**src/rtl/seg_scan_pkg.sv**
```systemverilog
// rtl/seg_scan_pkg.sv - shared types and constants for the segment scan controller
package seg_scan_pkg;

  typedef enum logic {
    SHOW = 1'b0,
    GAP  = 1'b1
  } scan_state_t;

  // Index 0 is the rightmost entry; segment order {g,f,e,d,c,b,a}.
  localparam logic [15:0][6:0] SEG_LUT = {
    7'h71, 7'h79, 7'h5E, 7'h39, 7'h7C, 7'h77, 7'h6F, 7'h7F,
    7'h07, 7'h7D, 7'h6D, 7'h66, 7'h4F, 7'h5B, 7'h06, 7'h3F
  };

  localparam logic [6:0] SEG_BLANK = 7'h00;

  function automatic int max_int(input int a, input int b);
    return (a > b) ? a : b;
  endfunction

endpackage

```
**src/rtl/hex7seg_dec.sv**
```systemverilog
// rtl/hex7seg_dec.sv - combinational hex nibble to 7-segment pattern decoder
module hex7seg_dec
  import seg_scan_pkg::*;
(
  input  logic [3:0] i_nib,
  output logic [6:0] o_seg
);

  assign o_seg = SEG_LUT[i_nib];

endmodule

```
**src/rtl/seg_scan_ctrl.sv**
```systemverilog
// rtl/seg_scan_ctrl.sv - double-buffered, blinkable, time-multiplexed 7-segment scan controller
module seg_scan_ctrl
  import seg_scan_pkg::*;
#(
  parameter int DIGITS    = 4,
  parameter int PRESCALE  = 50000,
  parameter int GUARD     = 500,
  parameter int BLINK_DIV = 64
) (
  input  logic                      clk,
  input  logic                      rst_n,
  input  logic                      wr_valid,
  output logic                      wr_ready,
  input  logic [$clog2(DIGITS)-1:0] wr_idx,
  input  logic [3:0]                wr_nibble,
  input  logic                      wr_blink,
  output logic [DIGITS-1:0]         an,
  output logic [6:0]                seg,
  output logic                      frame_tick
);

  localparam int KW = $clog2(DIGITS);
  localparam int CW = $clog2(max_int(PRESCALE, GUARD));
  localparam int FW = (BLINK_DIV > 1) ? $clog2(BLINK_DIV) : 1;

  localparam logic [CW-1:0] SHOW_LAST = CW'(PRESCALE - 1);
  localparam logic [CW-1:0] GAP_LAST  = CW'(GUARD - 1);
  localparam logic [KW-1:0] K_LAST    = KW'(DIGITS - 1);
  localparam logic [FW-1:0] FRM_LAST  = FW'(BLINK_DIV - 1);

  // Scan position registers hold the slot position that the next edge will display.
  scan_state_t       r_state;
  logic [KW-1:0]     r_k;
  logic [CW-1:0]     r_cnt;

  logic [DIGITS-1:0] r_an;
  logic [6:0]        r_seg;
  logic              r_frame_tick;
  logic              r_wr_ready;

  logic [3:0]        r_shadow_nib [DIGITS];
  logic [3:0]        r_active_nib [DIGITS];
  logic [DIGITS-1:0] r_shadow_blink;
  logic [DIGITS-1:0] r_active_blink;
  logic              r_blink_phase;
  logic [FW-1:0]     r_frame_cnt;

  logic [3:0]        w_nib;
  logic              w_blink;
  logic              w_phase;
  logic              w_tick_next;
  logic [DIGITS-1:0] w_onehot;
  logic [6:0]        w_seg;

  // The commit edge also renders the first slot of the new frame, so bypass to the shadow set there.
  always_comb begin
    w_nib       = r_frame_tick ? r_shadow_nib[r_k]   : r_active_nib[r_k];
    w_blink     = r_frame_tick ? r_shadow_blink[r_k] : r_active_blink[r_k];
    w_phase     = (r_frame_tick && (r_frame_cnt == FRM_LAST)) ? ~r_blink_phase : r_blink_phase;
    w_tick_next = (r_state == GAP) && (r_k == K_LAST) && (r_cnt == GAP_LAST);
    w_onehot    = DIGITS'(1) << r_k;
  end

  hex7seg_dec u_dec (
    .i_nib (w_nib),
    .o_seg (w_seg)
  );

  // Scan FSM: advances slot position and registers the display outputs for the cycle being entered.
  always_ff @(posedge clk) begin
    if (!rst_n) begin
      r_state      <= SHOW;
      r_k          <= '0;
      r_cnt        <= '0;
      r_an         <= '0;
      r_seg        <= SEG_BLANK;
      r_frame_tick <= 1'b0;
      r_wr_ready   <= 1'b0;
    end else begin
      r_frame_tick <= w_tick_next;
      r_wr_ready   <= ~w_tick_next;
      case (r_state)
        SHOW: begin
          r_an  <= (w_phase && w_blink) ? '0 : w_onehot;
          r_seg <= w_seg;
          if (r_cnt == SHOW_LAST) begin
            r_state <= GAP;
            r_cnt   <= '0;
          end else begin
            r_cnt <= r_cnt + 1'b1;
          end
        end
        GAP: begin
          r_an <= '0;
          if (r_cnt == GAP_LAST) begin
            r_state <= SHOW;
            r_cnt   <= '0;
            r_k     <= (r_k == K_LAST) ? '0 : r_k + 1'b1;
          end else begin
            r_cnt <= r_cnt + 1'b1;
          end
        end
        default: begin
          r_state <= SHOW;
          r_cnt   <= '0;
        end
      endcase
    end
  end

  // Shadow writes, frame commit to the active set, and blink half-period counting.
  always_ff @(posedge clk) begin
    if (!rst_n) begin
      r_shadow_nib   <= '{default: 4'h0};
      r_active_nib   <= '{default: 4'h0};
      r_shadow_blink <= '0;
      r_active_blink <= '0;
      r_blink_phase  <= 1'b0;
      r_frame_cnt    <= '0;
    end else begin
      if (wr_valid && r_wr_ready && (int'(wr_idx) < DIGITS)) begin
        r_shadow_nib[wr_idx]   <= wr_nibble;
        r_shadow_blink[wr_idx] <= wr_blink;
      end
      if (r_frame_tick) begin
        r_active_nib   <= r_shadow_nib;
        r_active_blink <= r_shadow_blink;
        r_blink_phase  <= w_phase;
        r_frame_cnt    <= (r_frame_cnt == FRM_LAST) ? '0 : r_frame_cnt + 1'b1;
      end
    end
  end

  assign an         = r_an;
  assign seg        = r_seg;
  assign frame_tick = r_frame_tick;
  assign wr_ready   = r_wr_ready;

endmodule

```
**config.mk**
```make
export PLATFORM = asap7
export DESIGN_NAME = seg_scan_ctrl
export DESIGN_NICKNAME = d
export VERILOG_FILES = /design/src/rtl/seg_scan_pkg.sv /design/src/rtl/hex7seg_dec.sv /design/src/rtl/seg_scan_ctrl.sv
export SDC_FILE = /design/constraint.sdc
export NUM_CORES = 1
export LEC_CHECK = 0
export ABC_AREA = 1
export BUFFER_PORTS_ARGS = -buffer_cell BUFx3_ASAP7_75t_R
export CORE_ASPECT_RATIO = 1.4
export CORE_UTILIZATION = 50
export CORNER = BC
export DETAILED_ROUTE_END_ITERATION = 10
export PLACE_DENSITY = 0.76
export RECOVER_POWER = 50
export SLEW_MARGIN = 20
export SYNTH_ARGS = -nofsm -noshare
export SYNTH_HDL_FRONTEND = slang
export SYNTH_HIERARCHICAL = 1
export SYNTH_MINIMUM_KEEP_SIZE = 0
export SYNTH_SLANG_ARGS = --single-unit
```
**constraint.sdc**
```tcl
# times in ps, capacitances in fF
create_clock -name clk -period 250 [get_ports clk]
set_clock_uncertainty 5 [all_clocks]
set_input_delay 50 -clock clk [delete_from_list [all_inputs] [get_ports clk]]
set_output_delay 50 -clock clk [all_outputs]
set_load 2 [all_outputs]
```
**asap7_excerpts/config.mk**
```make
# Excerpt of asap7/config.mk
# A value set with ?= is a default, which the design's own settings replace.
export DONT_USE_CELLS          = *x1p*_ASAP7* *xp*_ASAP7*
export DONT_USE_CELLS          += SDF* ICG*
export IO_PLACER_H             ?= M4
export IO_PLACER_V             ?= M5
export MIN_ROUTING_LAYER       ?= M2
export MIN_CLK_ROUTING_LAYER   ?= M4
export MAX_ROUTING_LAYER       ?= M7
```
**asap7_excerpts/tech.lef**
```lef
# Excerpt of asap7/lef/asap7_tech_1x_201209.lef
LAYER M1
  TYPE ROUTING ;
  DIRECTION VERTICAL ;
  PITCH 0.036 ;
  WIDTH 0.018 ;
END M1
LAYER M2
  TYPE ROUTING ;
  DIRECTION HORIZONTAL ;
  WIDTH 0.018 ;
  PITCH 0.045 0.036 ;
END M2
LAYER M3
  TYPE ROUTING ;
  DIRECTION VERTICAL ;
  PITCH 0.036 ;
  WIDTH 0.018 ;
END M3
LAYER M4
  TYPE ROUTING ;
  DIRECTION HORIZONTAL ;
  PITCH 0.048 ;
  WIDTH 0.024 ;
END M4
LAYER M5
  TYPE ROUTING ;
  DIRECTION VERTICAL ;
  PITCH 0.048 ;
  WIDTH 0.024 ;
END M5
LAYER M6
  TYPE ROUTING ;
  DIRECTION HORIZONTAL ;
  PITCH 0.064 ;
  WIDTH 0.032 ;
END M6
LAYER M7
  TYPE ROUTING ;
  DIRECTION VERTICAL ;
  PITCH 0.064 ;
  WIDTH 0.032 ;
  TYPE ROUTING ;
  DIRECTION VERTICAL ;
END M7
# Excerpt of asap7/lef/asap7sc7p5t_28_R_1x_220121a.lef
SITE asap7sc7p5t
  CLASS CORE ;
  SIZE 0.054 BY 0.270 ;
END asap7sc7p5t
```
**asap7_excerpts/setRC.tcl**
```tcl
# Excerpt of asap7/setRC.tcl
# kohm/um and fF/um, for estimates until the routed wires are extracted.
set_layer_rc -layer M2 -resistance 4.62311E-02 -capacitance 1.84542E-01
set_layer_rc -layer M3 -resistance 3.63251E-02 -capacitance 1.53955E-01
set_layer_rc -layer M4 -resistance 2.03083E-02 -capacitance 1.89434E-01
set_layer_rc -layer M5 -resistance 1.93005E-02 -capacitance 1.71593E-01
set_layer_rc -layer M6 -resistance 1.18619E-02 -capacitance 1.76146E-01
set_layer_rc -layer M7 -resistance 1.25311E-02 -capacitance 1.47030E-01
set_wire_rc -signal -resistance 3.23151E-02 -capacitance 1.73323E-01
set_wire_rc -clock -resistance 5.13971E-02 -capacitance 1.44549E-01
```
**asap7_excerpts/cells.lib**
```liberty
/* Excerpt of the cell library that the flow read, with its values unchanged. It holds, for a
   selection of cell families, the type with the most instances after synthesis (run 1). Some cells
   of the worst setup path after synthesis (run 1) are included. Some of that path's arcs have their
   delay table, with only the index points near the path's slews and loads. Where several tables fit
   an arc's edges, the slowest sets its delay; tables that set no delay on this path are left out.
   All files have the units and conditions of the first. Everything else is left out. */
/* asap7/lib/NLDM/asap7sc7p5t_AO_RVT_FF_nldm_211120.lib.gz */
library (asap7sc7p5t_AO_RVT_FF_nldm_211120) {
  delay_model : table_lookup;
  capacitive_load_unit (1,ff);
  leakage_power_unit : "1pW";
  time_unit : "1ps";
  voltage_unit : "1V";
  nom_temperature : 0;
  nom_voltage : 0.77;
  operating_conditions (PVT_0P77V_0C) {
    process : 1;
    temperature : 0;
    voltage : 0.77;
  }
  cell (AO21x1_ASAP7_75t_R) {
    area : 0.08748;
    leakage_power () {
      value : 82.0151;
    }
    pin (Y) {
      direction : output;
      function : "(A1 * A2) + (B)";
    }
    pin (A1) {
      direction : input;
      capacitance : 0.620008;
      rise_capacitance : 0.620008;
      fall_capacitance : 0.611597;
    }
    pin (A2) {
      direction : input;
      capacitance : 0.634173;
      rise_capacitance : 0.634173;
      fall_capacitance : 0.634001;
    }
    pin (B) {
      direction : input;
      capacitance : 0.634463;
      rise_capacitance : 0.626818;
      fall_capacitance : 0.634463;
    }
  }
}
/* asap7/lib/NLDM/asap7sc7p5t_INVBUF_RVT_FF_nldm_220122.lib.gz */
library (asap7sc7p5t_INVBUF_RVT_FF_nldm_211120) {
  lu_table_template (delay_template_7x7_x1) {
    variable_1 : input_net_transition;
    variable_2 : total_output_net_capacitance;
  }
  cell (BUFx6f_ASAP7_75t_R) {
    area : 0.1458;
    pin (Y) {
      direction : output;
      function : "A";
      timing () {
        related_pin : "A";
        timing_sense : positive_unate;
        timing_type : combinational;
        cell_fall (delay_template_7x7_x1) {
          index_1 ("5, 10, 20");
          index_2 ("11.52, 23.04");
          values ( \
            "16.0337, 20.8956", \
            "17.745, 22.5971", \
            "20.795, 25.6444" \
          );
        }
      }
    }
    pin (A) {
      direction : input;
      capacitance : 1.33316;
      rise_capacitance : 1.33316;
      fall_capacitance : 1.32962;
    }
  }
  cell (INVx1_ASAP7_75t_R) {
    area : 0.04374;
    leakage_power () {
      value : 32.6162;
    }
    pin (Y) {
      direction : output;
      function : "!A";
    }
    pin (A) {
      direction : input;
      capacitance : 0.683716;
      rise_capacitance : 0.683678;
      fall_capacitance : 0.683716;
    }
  }
}
/* asap7/lib/NLDM/asap7sc7p5t_OA_RVT_FF_nldm_211120.lib.gz */
library (asap7sc7p5t_OA_RVT_FF_nldm_211120) {
  lu_table_template (delay_template_7x7_x1) {
    variable_1 : input_net_transition;
    variable_2 : total_output_net_capacitance;
  }
  cell (OAI21x1_ASAP7_75t_R) {
    area : 0.11664;
    pin (Y) {
      direction : output;
      function : "(!A1 * !A2) + (!B)";
      timing () {
        related_pin : "B";
        timing_sense : negative_unate;
        timing_type : combinational;
        when : "(!A1 * A2)";
        cell_fall (delay_template_7x7_x1) {
          index_1 ("5, 10");
          index_2 ("0.72, 1.44");
          values ( \
            "6.41503, 7.94793", \
            "7.78411, 9.36725" \
          );
        }
      }
    }
    pin (A1) {
      direction : input;
      capacitance : 1.23921;
      rise_capacitance : 1.23921;
      fall_capacitance : 1.22492;
    }
    pin (A2) {
      direction : input;
      capacitance : 1.07892;
      rise_capacitance : 1.07761;
      fall_capacitance : 1.07892;
    }
    pin (B) {
      direction : input;
      capacitance : 1.37889;
      rise_capacitance : 1.37827;
      fall_capacitance : 1.37889;
    }
  }
}
/* asap7/lib/NLDM/asap7sc7p5t_SIMPLE_RVT_FF_nldm_211120.lib.gz */
library (asap7sc7p5t_SIMPLE_RVT_FF_nldm_250407) {
  lu_table_template (delay_template_7x7) {
    variable_1 : input_net_transition;
    variable_2 : total_output_net_capacitance;
  }
  cell (NAND2x1_ASAP7_75t_R) {
    area : 0.08748;
    cell_leakage_power : 73.0228;
    leakage_power () {
      value : 73.0228;
    }
    pin (Y) {
      direction : output;
      function : "(!A) + (!B)";
    }
    pin (A) {
      direction : input;
      capacitance : 1.07898;
      rise_capacitance : 1.07898;
      fall_capacitance : 1.04531;
    }
    pin (B) {
      direction : input;
      capacitance : 1.08055;
      rise_capacitance : 1.07894;
      fall_capacitance : 1.08055;
    }
  }
  cell (NOR2x1_ASAP7_75t_R) {
    area : 0.08748;
    cell_leakage_power : 45.8729;
    leakage_power () {
      value : 45.8729;
    }
    pin (Y) {
      direction : output;
      function : "(!A * !B)";
      timing () {
        related_pin : "A";
        timing_sense : negative_unate;
        timing_type : combinational;
        cell_fall (delay_template_7x7) {
          index_1 ("10, 20");
          index_2 ("1.44, 2.88, 5.76");
          values ( \
            "10.2766, 13.7406, 20.5226", \
            "13.0528, 16.8839, 23.7075" \
          );
        }
      }
    }
    pin (A) {
      direction : input;
      capacitance : 1.08944;
      rise_capacitance : 1.05275;
      fall_capacitance : 1.08944;
    }
    pin (B) {
      direction : input;
      capacitance : 1.10419;
      rise_capacitance : 1.10419;
      fall_capacitance : 1.10223;
    }
  }
}
/* asap7/lib/NLDM/asap7sc7p5t_SEQ_RVT_FF_nldm_220123.lib */
library (asap7sc7p5t_SEQ_RVT_FF_nldm_220123) {
  lu_table_template (delay_template_7x7) {
    variable_1 : input_net_transition;
    variable_2 : total_output_net_capacitance;
  }
  cell (DFFHQNx1_ASAP7_75t_R) {
    area : 0.2916;
    leakage_power () {
      value : 150.698;
    }
    pin (QN) {
      direction : output;
      function : "IQN";
      timing () {
        related_pin : "CLK";
        timing_sense : non_unate;
        timing_type : rising_edge;
        cell_rise (delay_template_7x7) {
          index_1 ("5, 10, 20");
          index_2 ("0.72, 1.44");
          values ( \
            "33.7549, 37.0862", \
            "35.3278, 38.6193", \
            "37.8917, 41.225" \
          );
        }
      }
    }
    pin (CLK) {
      direction : input;
      capacitance : 0.52201;
      rise_capacitance : 0.517449;
      fall_capacitance : 0.52201;
    }
    pin (D) {
      direction : input;
      capacitance : 0.62135;
      rise_capacitance : 0.62135;
      fall_capacitance : 0.619256;
    }
    ff (IQN,IQNN) {
      clocked_on : "CLK";
      next_state : "!D";
    }
  }
}
```
# Word level (Yosys, flattened, before mapping)
# Memory sizes are Yosys's and may differ from the RTL's. A register that Yosys moved wholly into a read port is not among the register bits.
# Index checks and enable logic that the tools add are counted.
[totals]
ff_bits = 72
romBits = 112
in_bits = 10
output_inout_bits = 13
wordCells = 77
n_memories = 1
[op_classes]
n_addsub = 3
order_cmp = 6
eq_ne = 4
shifts = 1
muxes = 29
bitwise = 5
n_reduce_logical = 10
[memory_table]
columns = ["memory", "words", "width", "read_ports", "rd_ports_with_merged_regs", "wr", "line", "rtl"]
rows = [
  ["(no name shown)", 16, 7, 1, 1, 0, "hex7seg_dec.sv:9", "assign o_seg = SEG_LUT[i_nib];"],
]
[ops]
columns = ["op", "n"]
rows = [
  ["16-bit 2-to-1 mux", 2],
  ["16-bit one-hot mux with 2 select lines", 1],
  ["4-bit 2-to-1 mux", 7],
  ["16-bit by 1-bit adder with 16-bit output, second input constant", 1],
  ["4-bit binary-select mux with 2-bit select", 2],
  ["16-bit bitwise mux", 1],
  ["16-bit == test, second input constant", 1],
  ["16-bit by 9-bit == test with 1-bit output, second input constant", 1],
  ["4-bit demux with 2-bit select", 1],
  ["4-bit one-hot mux with 2 select lines", 1],
  ["1-bit logical AND", 7],
  ["1-bit 2-to-1 mux", 7],
  ["6-bit by 1-bit adder with 6-bit output, second input constant", 1],
  ["6-bit == test, second input constant", 1],
  ["3-bit >= comparator, second input constant", 2],
  ["2-bit by 3-bit < comparator with 1-bit output, second input constant", 2],
  ["6-bit 2-to-1 mux", 1],
  ["2-bit inverter with 3-bit output", 2],
  ["1-bit binary-select mux with 2-bit select", 2],
  ["4-bit bitwise mux", 1],
  ["1-bit by 2-bit << shifter with 4-bit output, first input constant", 1],
  ["3-bit by 1-bit < comparator with 1-bit output, second input constant", 1],
  ["1-bit inverter", 3],
  ["2-bit by 1-bit adder with 2-bit output, second input constant", 1],
  ["other kinds (7)", 8],
]

# Longest topological paths before layout
# Gate-level depths: netlist (run 1).
[logic_depth]
word_depth = 6
mapped_depth = 13
depth_no_buf = 11

# Cells and area by module
# The synthesis (run 1) kept the hierarchy.
[by_module_without_submodules]
columns = ["module", "instances", "cells_per_inst", "area_per_inst_um2", "seq_area_each_um2"]
rows = [
  ["seg_scan_ctrl", 1, 437, 57.372, 23.036],
  ["hex7seg_dec", 1, 39, 4.112, 0.000],
]

# Worst setup path before layout (run 1)
# No wires, ideal clock.
[synth_path]
kind = "register to register"
start = "register r_k[1]"
end = "register r_seg[1], in the netlist seg[1]"
setup_time_ps = 15.1
arrival_ps = 218.1
t_required_ps = 229.9
path_slack_ps = 11.9
path_stages_with_launch = 12
path_buffers = 2
period_less_slack_ps = 238.1
path_cell_list = "DFFHQNx1 BUFx6f NOR2x1 INVx1 OA21x2 OAI21x1 OA22x2 BUFx6f XOR2x1 AO21x1 NAND2x1 OA21x2"
[synth_between]
elab_chain_cells = 5
word_cells_on_any_way = 8
[synth_rtl]
columns = ["element", "line", "rtl"]
rows = [
  ["start: declaration", "seg_scan_ctrl.sv:33", "logic [KW-1:0] r_k;"],
  ["start signal: assignment", "seg_scan_ctrl.sv:98", "r_k <= (r_k == K_LAST) ? '0 : r_k + 1'b1;"],
  ["2-bit inverter with 3-bit output (implied by the code) (*)", "seg_scan_ctrl.sv:57", "w_nib = r_frame_tick ? r_shadow_nib[r_k] : r_active_nib[r_k];"],
  ["4-bit binary-select mux with 2-bit select", "seg_scan_ctrl.sv:57", ""],
  ["4-bit 2-to-1 mux (implied by the code) (2 in a row)", "seg_scan_ctrl.sv:57", ""],
  ["4-bit 2-to-1 mux (*)", "seg_scan_ctrl.sv:57", ""],
  ["named net w_nib[0]", "seg_scan_ctrl.sv:48", "logic [3:0] w_nib;"],
  ["end: declaration", "seg_scan_ctrl.sv:37", "logic [6:0] r_seg;"],
]
# Mark *: on every way through the listed nets, which the timed path passes. The rest lies on a longest branch. The select of a mux whose other input is x is not followed.
# A chain may end at the register's enable or synchronous reset.

# Worst setup path after layout (run 1)
[layout_path]
start = "register r_k[1]"
end = "register r_seg[0], in the netlist seg[0]"
# Same word-level chain as after synthesis.

# The excerpt's cells in the synthesized netlist (run 1)
[synth_cells_by_type]
columns = ["cell_type", "n", "total_area_um2"]
rows = [
  ["DFFHQNx1", 79, 23.036],
  ["NAND2x1", 54, 4.724],
  ["INVx1", 47, 2.056],
  ["AO21x1", 42, 3.674],
  ["NOR2x1", 39, 3.412],
  ["OAI21x1", 18, 2.100],
  ["BUFx6f", 8, 1.166],
  ["other types (27)", 189, 21.316],
  ["total", 476, 61.484],
]

# Worst setup path after synthesis (run 1), arc by arc
# No wires, ideal clock.
[synth_path_start]
kind = "register to register"
launch_clock_arrival_ps = 0.0
[synth_arcs]
columns = ["cell_type", "arc", "edge_in_out", "input_slew_ps", "load_cap_fF", "cell_delay_ps", "out_arrival_ps"]
rows = [
  ["DFFHQNx1", "CLK to QN", "rise to rise", 0.0, 1.33, 35.1, 35.1],
  ["BUFx6f", "A to Y", "rise to rise", 16.7, 8.02, 17.3, 52.4],
  ["NOR2x1", "A to Y", "rise to fall", 11.6, 2.75, 13.9, 66.3],
  ["INVx1", "A to Y", "fall to rise", 18.5, 6.02, 23.8, 90.1],
  ["OA21x2", "A1 to Y", "rise to rise", 38.4, 1.38, 23.8, 113.9],
  ["OAI21x1", "B to Y", "rise to fall", 9.3, 0.65, 7.4, 121.3],
  ["OA22x2", "A2 to Y", "fall to fall", 9.8, 1.33, 18.8, 140.1],
  ["BUFx6f", "A to Y", "fall to fall", 8.4, 12.16, 17.5, 157.6],
  ["XOR2x1", "A to Y", "fall to fall", 13.7, 1.70, 19.9, 177.5],
  ["AO21x1", "A1 to Y", "fall to fall", 13.7, 1.08, 17.9, 195.4],
  ["NAND2x1", "B to Y", "fall to rise", 9.1, 0.65, 7.3, 202.7],
  ["OA21x2", "A2 to Y", "rise to rise", 10.7, 0.62, 15.3, 218.1],
]
[synth_path_end]
arrival_ps = 218.1
t_required_ps = 229.9
path_slack_ps = 11.9

==> results of run 1 <==
## flip-flops by register name, summed over array words and instances, names as in the netlist
name            cells
an                  4
wr_ready            1
seg                 7
r_shadow_blink      4
r_state             1
frame_tick          1
r_cnt              16
r_active_nib       16
r_shadow_nib       16
r_k                 2
r_active_blink      4
r_frame_cnt         6
r_blink_phase       1
## cell type report
class	instances	share of cell area (%)
timing repair buffer	38	4.91
sequential	79	34.4
tap	96	4.17
inverter	56	3.94
clock inverter	1	0.109
multi-input combinational	316	49.7
clock buffer	15	2.80
## stage by stage
| step | cells | worst slack [ps] | area, sq um | hold WS, ps |
|---|---|---|---|---|
| 3_5_place_dp | 584 | 7.74 | 65.1 | 31.0 |
| 3_3_place_gp | 584 | 11.8 | 65.1 | 30.3 |
| 2_1_floorplan | 476 | 11.9 | 61.5 | 29.5 |
| 5_1_grt | 601 | 5.43 | 67.1 | 13.8 |
| 4_1_cts | 601 | 11.4 | 67.1 | 15.5 |
| 6_report | 601 | 12.0 | 67.1 | 16.7 |
## cell usage after synthesis (all sizes together)
cell type  count
BUF           25
OR2            2
OAI21         18
OAI22          1
AOI22          1
NOR2          44
DFFHQN        79
AO21          42
AND2          11
OA22           4
XOR2           7
XNOR2          2
NAND2         56
INV           56
OA211         20
OR5            1
AO221          3
NAND3         10
MAJ            1
AOI21         39
AOI211         1
AND3          20
OA21          21
AND4           5
NOR3           7
## report_power, final
| part | internal, uW | switching [uW] |
|---|---|---|
| Sequential | 482 | 7.50 |
| Clock | 188 | 165 |
| Combinational | 24.2 | 29.8 |
| Total | 694 | 202 |
## repair_timing
action | in CTS | in global routing
gates resized for setup | 1 | 1
setup buffers | 1 | 0
endpoints found under the setup margin | 1 | 2
## metal layers
metal / GRT usage, % / vias up / routed length [um]
M1: - / 1631 / -
M2: 17.3 / 2189 / 409
M3: 16.9 / 141 / 554
M4: 2.21 / 17 / 65
M5: 2.01 / 0 / 18
M6: 0 / 0 / 0
M7: 0 / - / 0
## worst max-delay path, stage by stage (launching register included)
cell and delay [ps]:
DFFHQNx1 41, BUFx3 23, NOR2x1 18, INVx2 17
OAI21x1 11, OA22x2 31, INVx1 22, AOI21x1 19
OAI21x1 10, NAND2x1 11, OA21x2 16
## worst max-delay path by stage
stage / from / slack (ps) / to
floorplan: r_k[1] / 12 / seg[1]
global placement: r_k[0] / 12 / seg[0]
detailed placement: r_k[0] / 8 / seg[0]
CTS: r_k[0] / 11 / seg[3]
global route: r_k[1] / 5 / seg[0]
finish: r_k[1] / 12 / seg[0]
## kinds of logic after synthesis
group / after synthesis
flops: 79
compound gates: 150
xor+xnor: 9
buf+inv: 81
simple gates: 156
fa+ha+maj: 1
==> impl_metrics.env, run 1 <==
export IMPL_outcome="finished clean"
export IMPL_synthXorXnorAreaFrac_pct=2.37
export IMPL_layout_commonest_cell="DFFHQNx1"
export IMPL_final_layout_size_suffix_gt1_share_pct=27.7
export IMPL_area_sequential_sq_um=23.1
export IMPL_dpl_hpwl_um=787
export IMPL_start_kind="register"
export IMPL_cellLeakagePower_uw=0.0422
export IMPL_synth_comb_area_leader="compound AO/OA/AOI/OAI gates"
export IMPL_post_route_drc_count=0
export IMPL_grt_usage_pct=7.95
export IMPL_multi_input_area_sq_um=33.3
export IMPL_pwr_density_cell_nw_per_um2=13400
export IMPL_rrSetupSlack_ps=12
export IMPL_reg2reg_depth=10
export IMPL_start_util_pct=50.8
export IMPL_cts_sinks=79
export IMPL_critPathArrivalTime_ps=273
export IMPL_fillCellCount=605
export IMPL_grt_pass1_vias=3768
export IMPL_synth_nets=486
export IMPL_utilization_pct=55.4
export IMPL_total_power_uw=896
export IMPL_synthAdderAreaFrac_pct=0.213
export IMPL_clockRootBuffer="BUFx4"
export IMPL_ys_seq_elements=79
export IMPL_die_h_um=15.1
export IMPL_path_clk_slew_ps=19
export IMPL_ioPinCount=23
export IMPL_grt_overflow_total=0
export IMPL_clk_latency_ps=47
export IMPL_cts_buffers_inserted=9
export IMPL_vias=3978
export IMPL_synth_cell_types=34
export IMPL_hold_path_class="input pin to register"
export IMPL_worstPathRequired_ps=285
export IMPL_slew_violations=0
export IMPL_hold_violations=0
export IMPL_ant_nets=0
export IMPL_worst_slew_pin_slew_ps=170
export IMPL_end_kind="register"
export IMPL_drt_wirelength_per_cell_um=1.74
export IMPL_synth_top_area_share_pct=37.5
export IMPL_ys_top_cells_by_area="DFFHQNx1 37%, NAND2x1 7.7%, AOI21x1 7.4%"
export IMPL_setup_viol=0
export IMPL_grt_pass1_wl_um=1740
export IMPL_numPortBuffers=22
export IMPL_min_to="r_shadow_nib[6]"
export IMPL_n_antenna_cell=0
export IMPL_viasPerCell=6.62
export IMPL_htree_levels=3
export IMPL_clockBufferDepth=2
export IMPL_cts_tree="done"
export IMPL_first_iter_violations=71
export IMPL_dieArea_sq_um=172
export IMPL_setup_tns_ps=0
export IMPL_yosys_warnings=33
export IMPL_drt_wl_total_um=1050
export IMPL_nets=510
export IMPL_fin_crit_ps=238
export IMPL_yosysSeqAreaShare_pct=37.5
export IMPL_critical_path_class="register to register"
export IMPL_hold_start="wr_nibble[2]"
export IMPL_synth_largest_area_cell="DFFHQNx1"
export IMPL_rsz0062_at_grt="no"
export IMPL_drt_first_pass_iters=2
export IMPL_synth_compound_area_share_pct=26.5
export IMPL_rows=48
export IMPL_r2r_start="r_k[1]"
export IMPL_yosys_area_share_simple_pct=25.2
export IMPL_max_slew_margin_rel_pct=46.8
export IMPL_drv_cap=0
export IMPL_most_common_layout_cells="78 x DFFHQNx1, 54 x NAND2x1, 47 x INVx1, 42 x AO21x1, 40 x NOR2x1"
export IMPL_die_width_um=11.4
export IMPL_grt_max_degree=28
export IMPL_worstPathMaxFanout=11
export IMPL_rr_endpoint="seg[0]"
export IMPL_finalCritPeriodShare_pct=95.2
export IMPL_syn_instance_count=476
export IMPL_min_path_cells=2
export IMPL_syn_area_per_cell_sq_um=0.129
export IMPL_ctsHoldBuffers=0
export IMPL_syn_cell_area_sq_um=61.5
export IMPL_fmax_mhz=4200
export IMPL_core_area_sq_um=121
export IMPL_max_vdd_ir_drop_mv=3.47
export IMPL_gp_congestion=0.560
export IMPL_syn_to_final_growth_pct=9.06
Note: power is estimated with default switching activity, not from simulation.
==> run 2, diff against run 1 <==
Settings changed: CORE_ASPECT_RATIO 1.4 to 1.25.
==> run 2 against run 1 <==
Sequential power barely moved. Largest power group unchanged. Final cell count fell by 1.2%. Maximum frequency rose by 2.2%. Die area fell by 0.19%. Final area fell by 0.15%. Critical path depth fell by 1. Global-route usage rose by 0.13 points. Routed wire length rose by 3.1%. Core utilization rose by 0.38 points. Combinational power barely moved. Clock power barely moved. Register-to-register slack improved by 5 ps.
==> impl_metrics.env, run 2 (synthesis gave the netlist of run 1 again) <==
export IMPL_finalCritPeriodShare_pct=93.1
export IMPL_drt_wl_total_um=1080
export IMPL_numPortBuffers=22
export IMPL_hold_path_class="input pin to register"
export IMPL_core_area_sq_um=120
export IMPL_grt_overflow_total=0
export IMPL_viasPerCell=6.74
export IMPL_ant_nets=0
export IMPL_path_clk_slew_ps=18
export IMPL_die_width_um=11.9
export IMPL_crit_slowest_cell="DFFHQNx1"
export IMPL_worst_slew_pin_slew_ps=83.7
export IMPL_start_kind="register"
export IMPL_post_route_drc_count=0
export IMPL_grt_pass1_vias=3800
export IMPL_dr_wl_m4_um=69
export IMPL_htree_levels=3
export IMPL_slew_violations=0
export IMPL_rows=45
export IMPL_path_cells="INVx3 -> NOR2x1 -> INVx2 -> OAI21x1 -> OA22x2 -> XOR2x1 -> AO21x1 -> NAND2x1 -> OA21x2"
export IMPL_endpoint="seg[1]"
export IMPL_pwr_density_cell_nw_per_um2=13400
export IMPL_outcome="finished clean"
export IMPL_end_kind="register"
export IMPL_reg_top3="r_active_nib: 16 flops, r_cnt: 16 flops, r_shadow_nib: 16 flops"
export IMPL_fmax_mhz=4300
export IMPL_worstPathRequired_ps=285
export IMPL_critical_path_startpoint="r_k[0]"
export IMPL_worstPathMaxFanout=10
export IMPL_r2r_start="r_k[0]"
export IMPL_wl_m2_um=425
export IMPL_rr_endpoint="seg[1]"
export IMPL_cellLeakagePower_uw=0.0424
export IMPL_rrSetupSlack_ps=17
export IMPL_drt_wirelength_per_cell_um=1.82
export IMPL_reg2reg_depth=9
export IMPL_dieArea_sq_um=172
export IMPL_gp_congestion=0.571
export IMPL_fin_crit_ps=233
export IMPL_final_layout_size_suffix_gt1_share_pct=27.4
export IMPL_crit_family="compound AO/OA/AOI/OAI gates"
export IMPL_total_power_uw=895
export IMPL_setup_viol=0
export IMPL_postCtsSetupBuffers=0
export IMPL_cts_sinks=79
export IMPL_layout_commonest_cell="DFFHQNx1"
export IMPL_hold_violations=0
export IMPL_critPathArrivalTime_ps=268
export IMPL_clk_latency_ps=48
export IMPL_critical_path_class="register to register"
export IMPL_drt_first_pass_iters=4
export IMPL_crit_buf_inv=2
export IMPL_most_common_layout_cells="79 x DFFHQNx1, 54 x NAND2x1, 47 x INVx1, 42 x AO21x1, 40 x NOR2x1"
export IMPL_ctsHoldBuffers=0
export IMPL_clockBufferDepth=2
export IMPL_die_h_um=14.4
export IMPL_max_slew_margin_rel_pct=73.9
export IMPL_drv_cap=0
export IMPL_cts_tree="done"
export IMPL_vias=4001
export IMPL_nets=510
export IMPL_grt_pass1_wl_um=1770
export IMPL_dpl_hpwl_um=787
export IMPL_max_stage_delay_ps=51
export IMPL_path_depth=9
export IMPL_syn_to_final_growth_pct=8.89
export IMPL_post_cts_resized=0
export IMPL_grt_max_degree=28
export IMPL_max_vdd_ir_drop_mv=4.06
export IMPL_n_antenna_cell=0
export IMPL_grt_usage_pct=8.09
export IMPL_setup_tns_ps=0
export IMPL_m3_length_um=560
export IMPL_start_util_pct=51.2
export IMPL_ioPinCount=23
export IMPL_rsz0062_at_grt="no"
export IMPL_clockRootBuffer="BUFx4"
export IMPL_first_iter_violations=81
export IMPL_fillCellCount=628
export IMPL_cts_buffers_inserted=9
-- run 2: layer usage --
layer,part of all wire (%),global-route usage [%],up-vias
M7,0,0,-
M6,0,0,0
M5,2.2,2.66,0
M4,6.4,2.03,20
M3,52,16.5,168
M2,39,18.1,2183
M1,-,-,1630
-- run 2: per-stage QoR --
stage / util (%) / setup slack, ps / cell area, sq um / instances / hold slack [ps]
after global placement: 54.2 / 19.1 / 65.1 / 579 / 29.8
after detailed placement: 54.2 / 16.8 / 65.1 / 579 / 30.7
after CTS: 55.8 / 19.1 / 67.0 / 594 / 16.1
after global routing: 55.8 / 9.35 / 67.0 / 594 / 14.8
final: 55.8 / 17.2 / 67.0 / 594 / 17.2
after floorplan: - / 11.9 / 61.5 / 476 / 29.5
-- run 2: how the worst min path moves through the flow --
stage | start | to | slack (ps) | depth (start not counted)
2_1_floorplan | r_shadow_nib[11] | r_active_nib[11] | 29 | 1
3_3_place_gp | r_shadow_nib[0] | r_active_nib[0] | 30 | 1
3_5_place_dp | r_shadow_nib[2] | r_active_nib[2] | 31 | 1
4_1_cts | wr_nibble[2] | r_shadow_nib[14] | 16 | 2
5_1_grt | wr_nibble[2] | r_shadow_nib[14] | 15 | 2
6_report | wr_nibble[1] | r_shadow_nib[5] | 17 | 2
-- run 2: final cells by class --
type                            count  area, sq um  share of cell area, %
Clock buffer                       14         1.85                   2.77
Clock inverter                      1       0.0729                  0.109
Inverter                           56         2.64                   3.94
Multi-Input combinational cell    316         33.3                   49.8
Sequential cell                    79         23.0                   34.4
Tap cell                           90         2.62                   3.92
Timing Repair Buffer               38         3.41                   5.10
-- run 2: worst register-to-register path: cells and delay by family (launching register included) --
kind / cells / stage delay (ps)
xor+xnor: 1 / 29
simple gates: 2 / 26
flops: 1 / 51
buf+inv: 2 / 36
compound gates: 4 / 80
-- run 2: power breakdown --
group / internal, uW / leakage [uW] / switching, uW
Clock: 188 / 0.00159 / 163
Sequential: 482 / 0.0129 / 7.54
Combinational: 24.2 / 0.0279 / 29.9
Total: 694 / 0.0424 / 201
==> run 3, diff against run 2 <==
Settings changed: SYNTH_HIERARCHICAL 1 to default, SYNTH_MINIMUM_KEEP_SIZE 0 to default.
==> run 3 against run 2 <==
Setup slack worse by 2.8 ps. Combinational power shrank 7.8%. Sequential power about the same. Count of clock-buffer cells in the layout shrank 1. First-iteration DRC count shrank 19%. Hold slack worse by 0.81 ps. Routed wire length decreased by 18%. Synthesized cell count shrank 0.42%. Final area shrank 3.9%. Critical path depth increased by 2. Sequential share of layout area up 1.4 points. Register-to-register slack lost 3 ps. Largest power group unchanged.
==> impl_metrics.env, run 3 <==
export IMPL_outcome="finished clean"
export IMPL_clk_latency_ps=48
export IMPL_viasPerCell=6.17
export IMPL_yosysSeqAreaShare_pct=38.7
export IMPL_hold_violations=0
export IMPL_grt_pass1_vias=3532
export IMPL_clockRootBuffer="BUFx4"
export IMPL_cts_sinks=79
export IMPL_syn_to_final_growth_pct=8.08
export IMPL_max_slew_margin_rel_pct=70.5
export IMPL_dieArea_sq_um=167
export IMPL_utilization_pct=55.7
export IMPL_path_clk_slew_ps=18
export IMPL_async_flop_share_pct=0
export IMPL_final_layout_size_suffix_gt1_share_pct=22.3
export IMPL_post_route_drc_count=0
export IMPL_drt_wl_total_um=885
export IMPL_synth_common_cells="79 x DFFHQNx1, 67 x INVx1, 58 x NOR2x1"
export IMPL_clockBufferDepth=2
export IMPL_grt_max_degree=35
export IMPL_start_util_pct=51.6
export IMPL_die_h_um=14.2
export IMPL_reg_top3="r_active_nib: 16 flops, r_cnt: 16 flops, r_shadow_nib: 16 flops"
export IMPL_most_common_layout_cells="79 x DFFHQNx1, 68 x INVx1, 58 x NOR2x1, 50 x NAND2x1, 47 x AOI21x1"
export IMPL_yosys_warnings=1
export IMPL_n_antenna_cell=0
export IMPL_fmax_mhz=4240
export IMPL_rrSetupSlack_ps=14
export IMPL_fillCellCount=624
export IMPL_total_power_uw=839
export IMPL_start_kind="register"
export IMPL_synth_top_area_share_pct=38.7
export IMPL_critPathArrivalTime_ps=269
export IMPL_core_area_sq_um=115
export IMPL_m3_length_um=445
export IMPL_syn_cell_area_sq_um=59.5
export IMPL_critical_path_class="register to register"
export IMPL_ant_nets=0
export IMPL_first_iter_violations=66
export IMPL_synth_largest_area_cell="DFFHQNx1"
export IMPL_hold_path_class="input pin to register"
export IMPL_yosysMostFrequentCell="DFFHQNx1"
export IMPL_min_to="r_shadow_blink[0]"
export IMPL_die_width_um=11.8
export IMPL_synth_cell_types=33
export IMPL_rows=44
export IMPL_drt_first_pass_iters=4
export IMPL_numPortBuffers=22
export IMPL_syn_area_per_cell_sq_um=0.126
export IMPL_grt_pass1_wl_um=1530
export IMPL_r2r_start="r_k[0]"
export IMPL_wl_m2_um=367
export IMPL_pwr_density_cell_nw_per_um2=13000
export IMPL_cts_tree="done"
export IMPL_fin_crit_ps=236
export IMPL_worst_slew_pin_slew_ps=94.4
export IMPL_ys_top_cells_by_area="DFFHQNx1 39%, AOI21x1 9.2%, NOR2x1 8.5%"
export IMPL_gp_congestion=0.512
export IMPL_rr_endpoint="seg[0]"
export IMPL_dpl_hpwl_um=672
export IMPL_end_kind="register"
export IMPL_post_cts_resized=0
export IMPL_hold_start="wr_blink"
export IMPL_ys_seq_elements=79
export IMPL_dr_wl_m4_um=52
export IMPL_drv_cap=0
export IMPL_cts_buffers_inserted=9
export IMPL_critical_path_startpoint="r_k[0]"
export IMPL_max_vdd_ir_drop_mv=3.68
export IMPL_setup_tns_ps=0
export IMPL_ioPinCount=23
export IMPL_slew_violations=0
export IMPL_setup_viol=0
export IMPL_grt_usage_pct=7.09
export IMPL_min_path_cells=2
export IMPL_worstPathRequired_ps=283
export IMPL_vias=3641
export IMPL_layout_commonest_cell="DFFHQNx1"
export IMPL_reg2reg_depth=11
export IMPL_worstPathMaxFanout=26
export IMPL_synth_nets=484
export IMPL_nets=508
export IMPL_grt_overflow_total=0
export IMPL_dp_worst_setup_slack_ps=16.3
export IMPL_ctsHoldBuffers=0
export IMPL_htree_levels=3
export IMPL_postCtsSetupBuffers=0
export IMPL_finalCritPeriodShare_pct=94.2
export IMPL_cellLeakagePower_uw=0.0401
export IMPL_dominantRegCellSynth="DFFHQNx1"
export IMPL_drt_wirelength_per_cell_um=1.50
export IMPL_syn_instance_count=474
export IMPL_setup_ws_ps=14.4
export IMPL_rsz0062_at_grt="no"
[run 3: worst max-delay path by stage]
stage / endpoint / slack [ps] / depth (start not counted)
after floorplan: r_cnt[13] / 41 / 8
after global placement: seg[0] / 21 / 11
after detailed placement: seg[0] / 16 / 11
after CTS: seg[0] / 17 / 11
after global routing: seg[6] / 3 / 12
final: seg[0] / 14 / 11
[run 3: logic make-up after synthesis]
kind of cell              count (synthesis)  synth area share, %
and+or+nand+nor                         156                 24.8
AOI/OAI and AO/OA                       140                 25.5
buffers and inverters                    93                 9.45
DFF                                      79                 38.7
xor gates and xnor gates                  6                 1.62
[run 3: through the flow]
| stage | hold slack, ps | cells | instance area [sq um] |
|---|---|---|---|
| 6_report | 16.4 | 590 | 64.4 |
| 3_3_place_gp | 32.9 | 575 | 62.9 |
| 5_1_grt | 13.6 | 590 | 64.4 |
| 2_1_floorplan | 31.2 | 474 | 59.5 |
| 3_5_place_dp | 32.8 | 575 | 62.9 |
| 4_1_cts | 15.5 | 590 | 64.5 |
[run 3: layout make-up]
cell class,instances,area [sq um],share of cell area (%)
clock buffers,13,1.41,2.20
clock inverters,2,0.175,0.272
inverters,74,3.51,5.46
multi-input cells,302,30.9,48.0
flip-flops and latches,79,23.0,35.8
well taps,88,2.57,3.99
repair buffers,32,2.77,4.30
[run 3: worst max-delay path: stages, from the launching register on]
cell      delay (ps)
DFFHQNx1          41
BUFx6f            26
INVx8             17
NOR2x1            12
OAI21x1            9
AOI21x1           16
NOR2x2            27
INVx2             20
NOR2x1            17
OAI21x1           13
NAND2x1            8
AOI21x1            9
[run 3: metal layers]
| metal | track usage, % | part of all wire [%] | vias to the layer above |
|---|---|---|---|
| M1 | - | - | 1584 |
| M2 | 15.8 | 41 | 1941 |
| M3 | 14.0 | 50 | 97 |
| M4 | 2.47 | 5.9 | 19 |
| M5 | 2.30 | 2.3 | 0 |
| M6 | 0 | 0 | 0 |
| M7 | 0 | 0 | - |
[run 3: where the power goes]
part / leakage [uW] / switching (uW) / internal [uW]
clock network: 0.00122 / 162 / 138
logic: 0.0260 / 27.8 / 22.0
registers: 0.0129 / 7.43 / 482
total: 0.0401 / 197 / 642
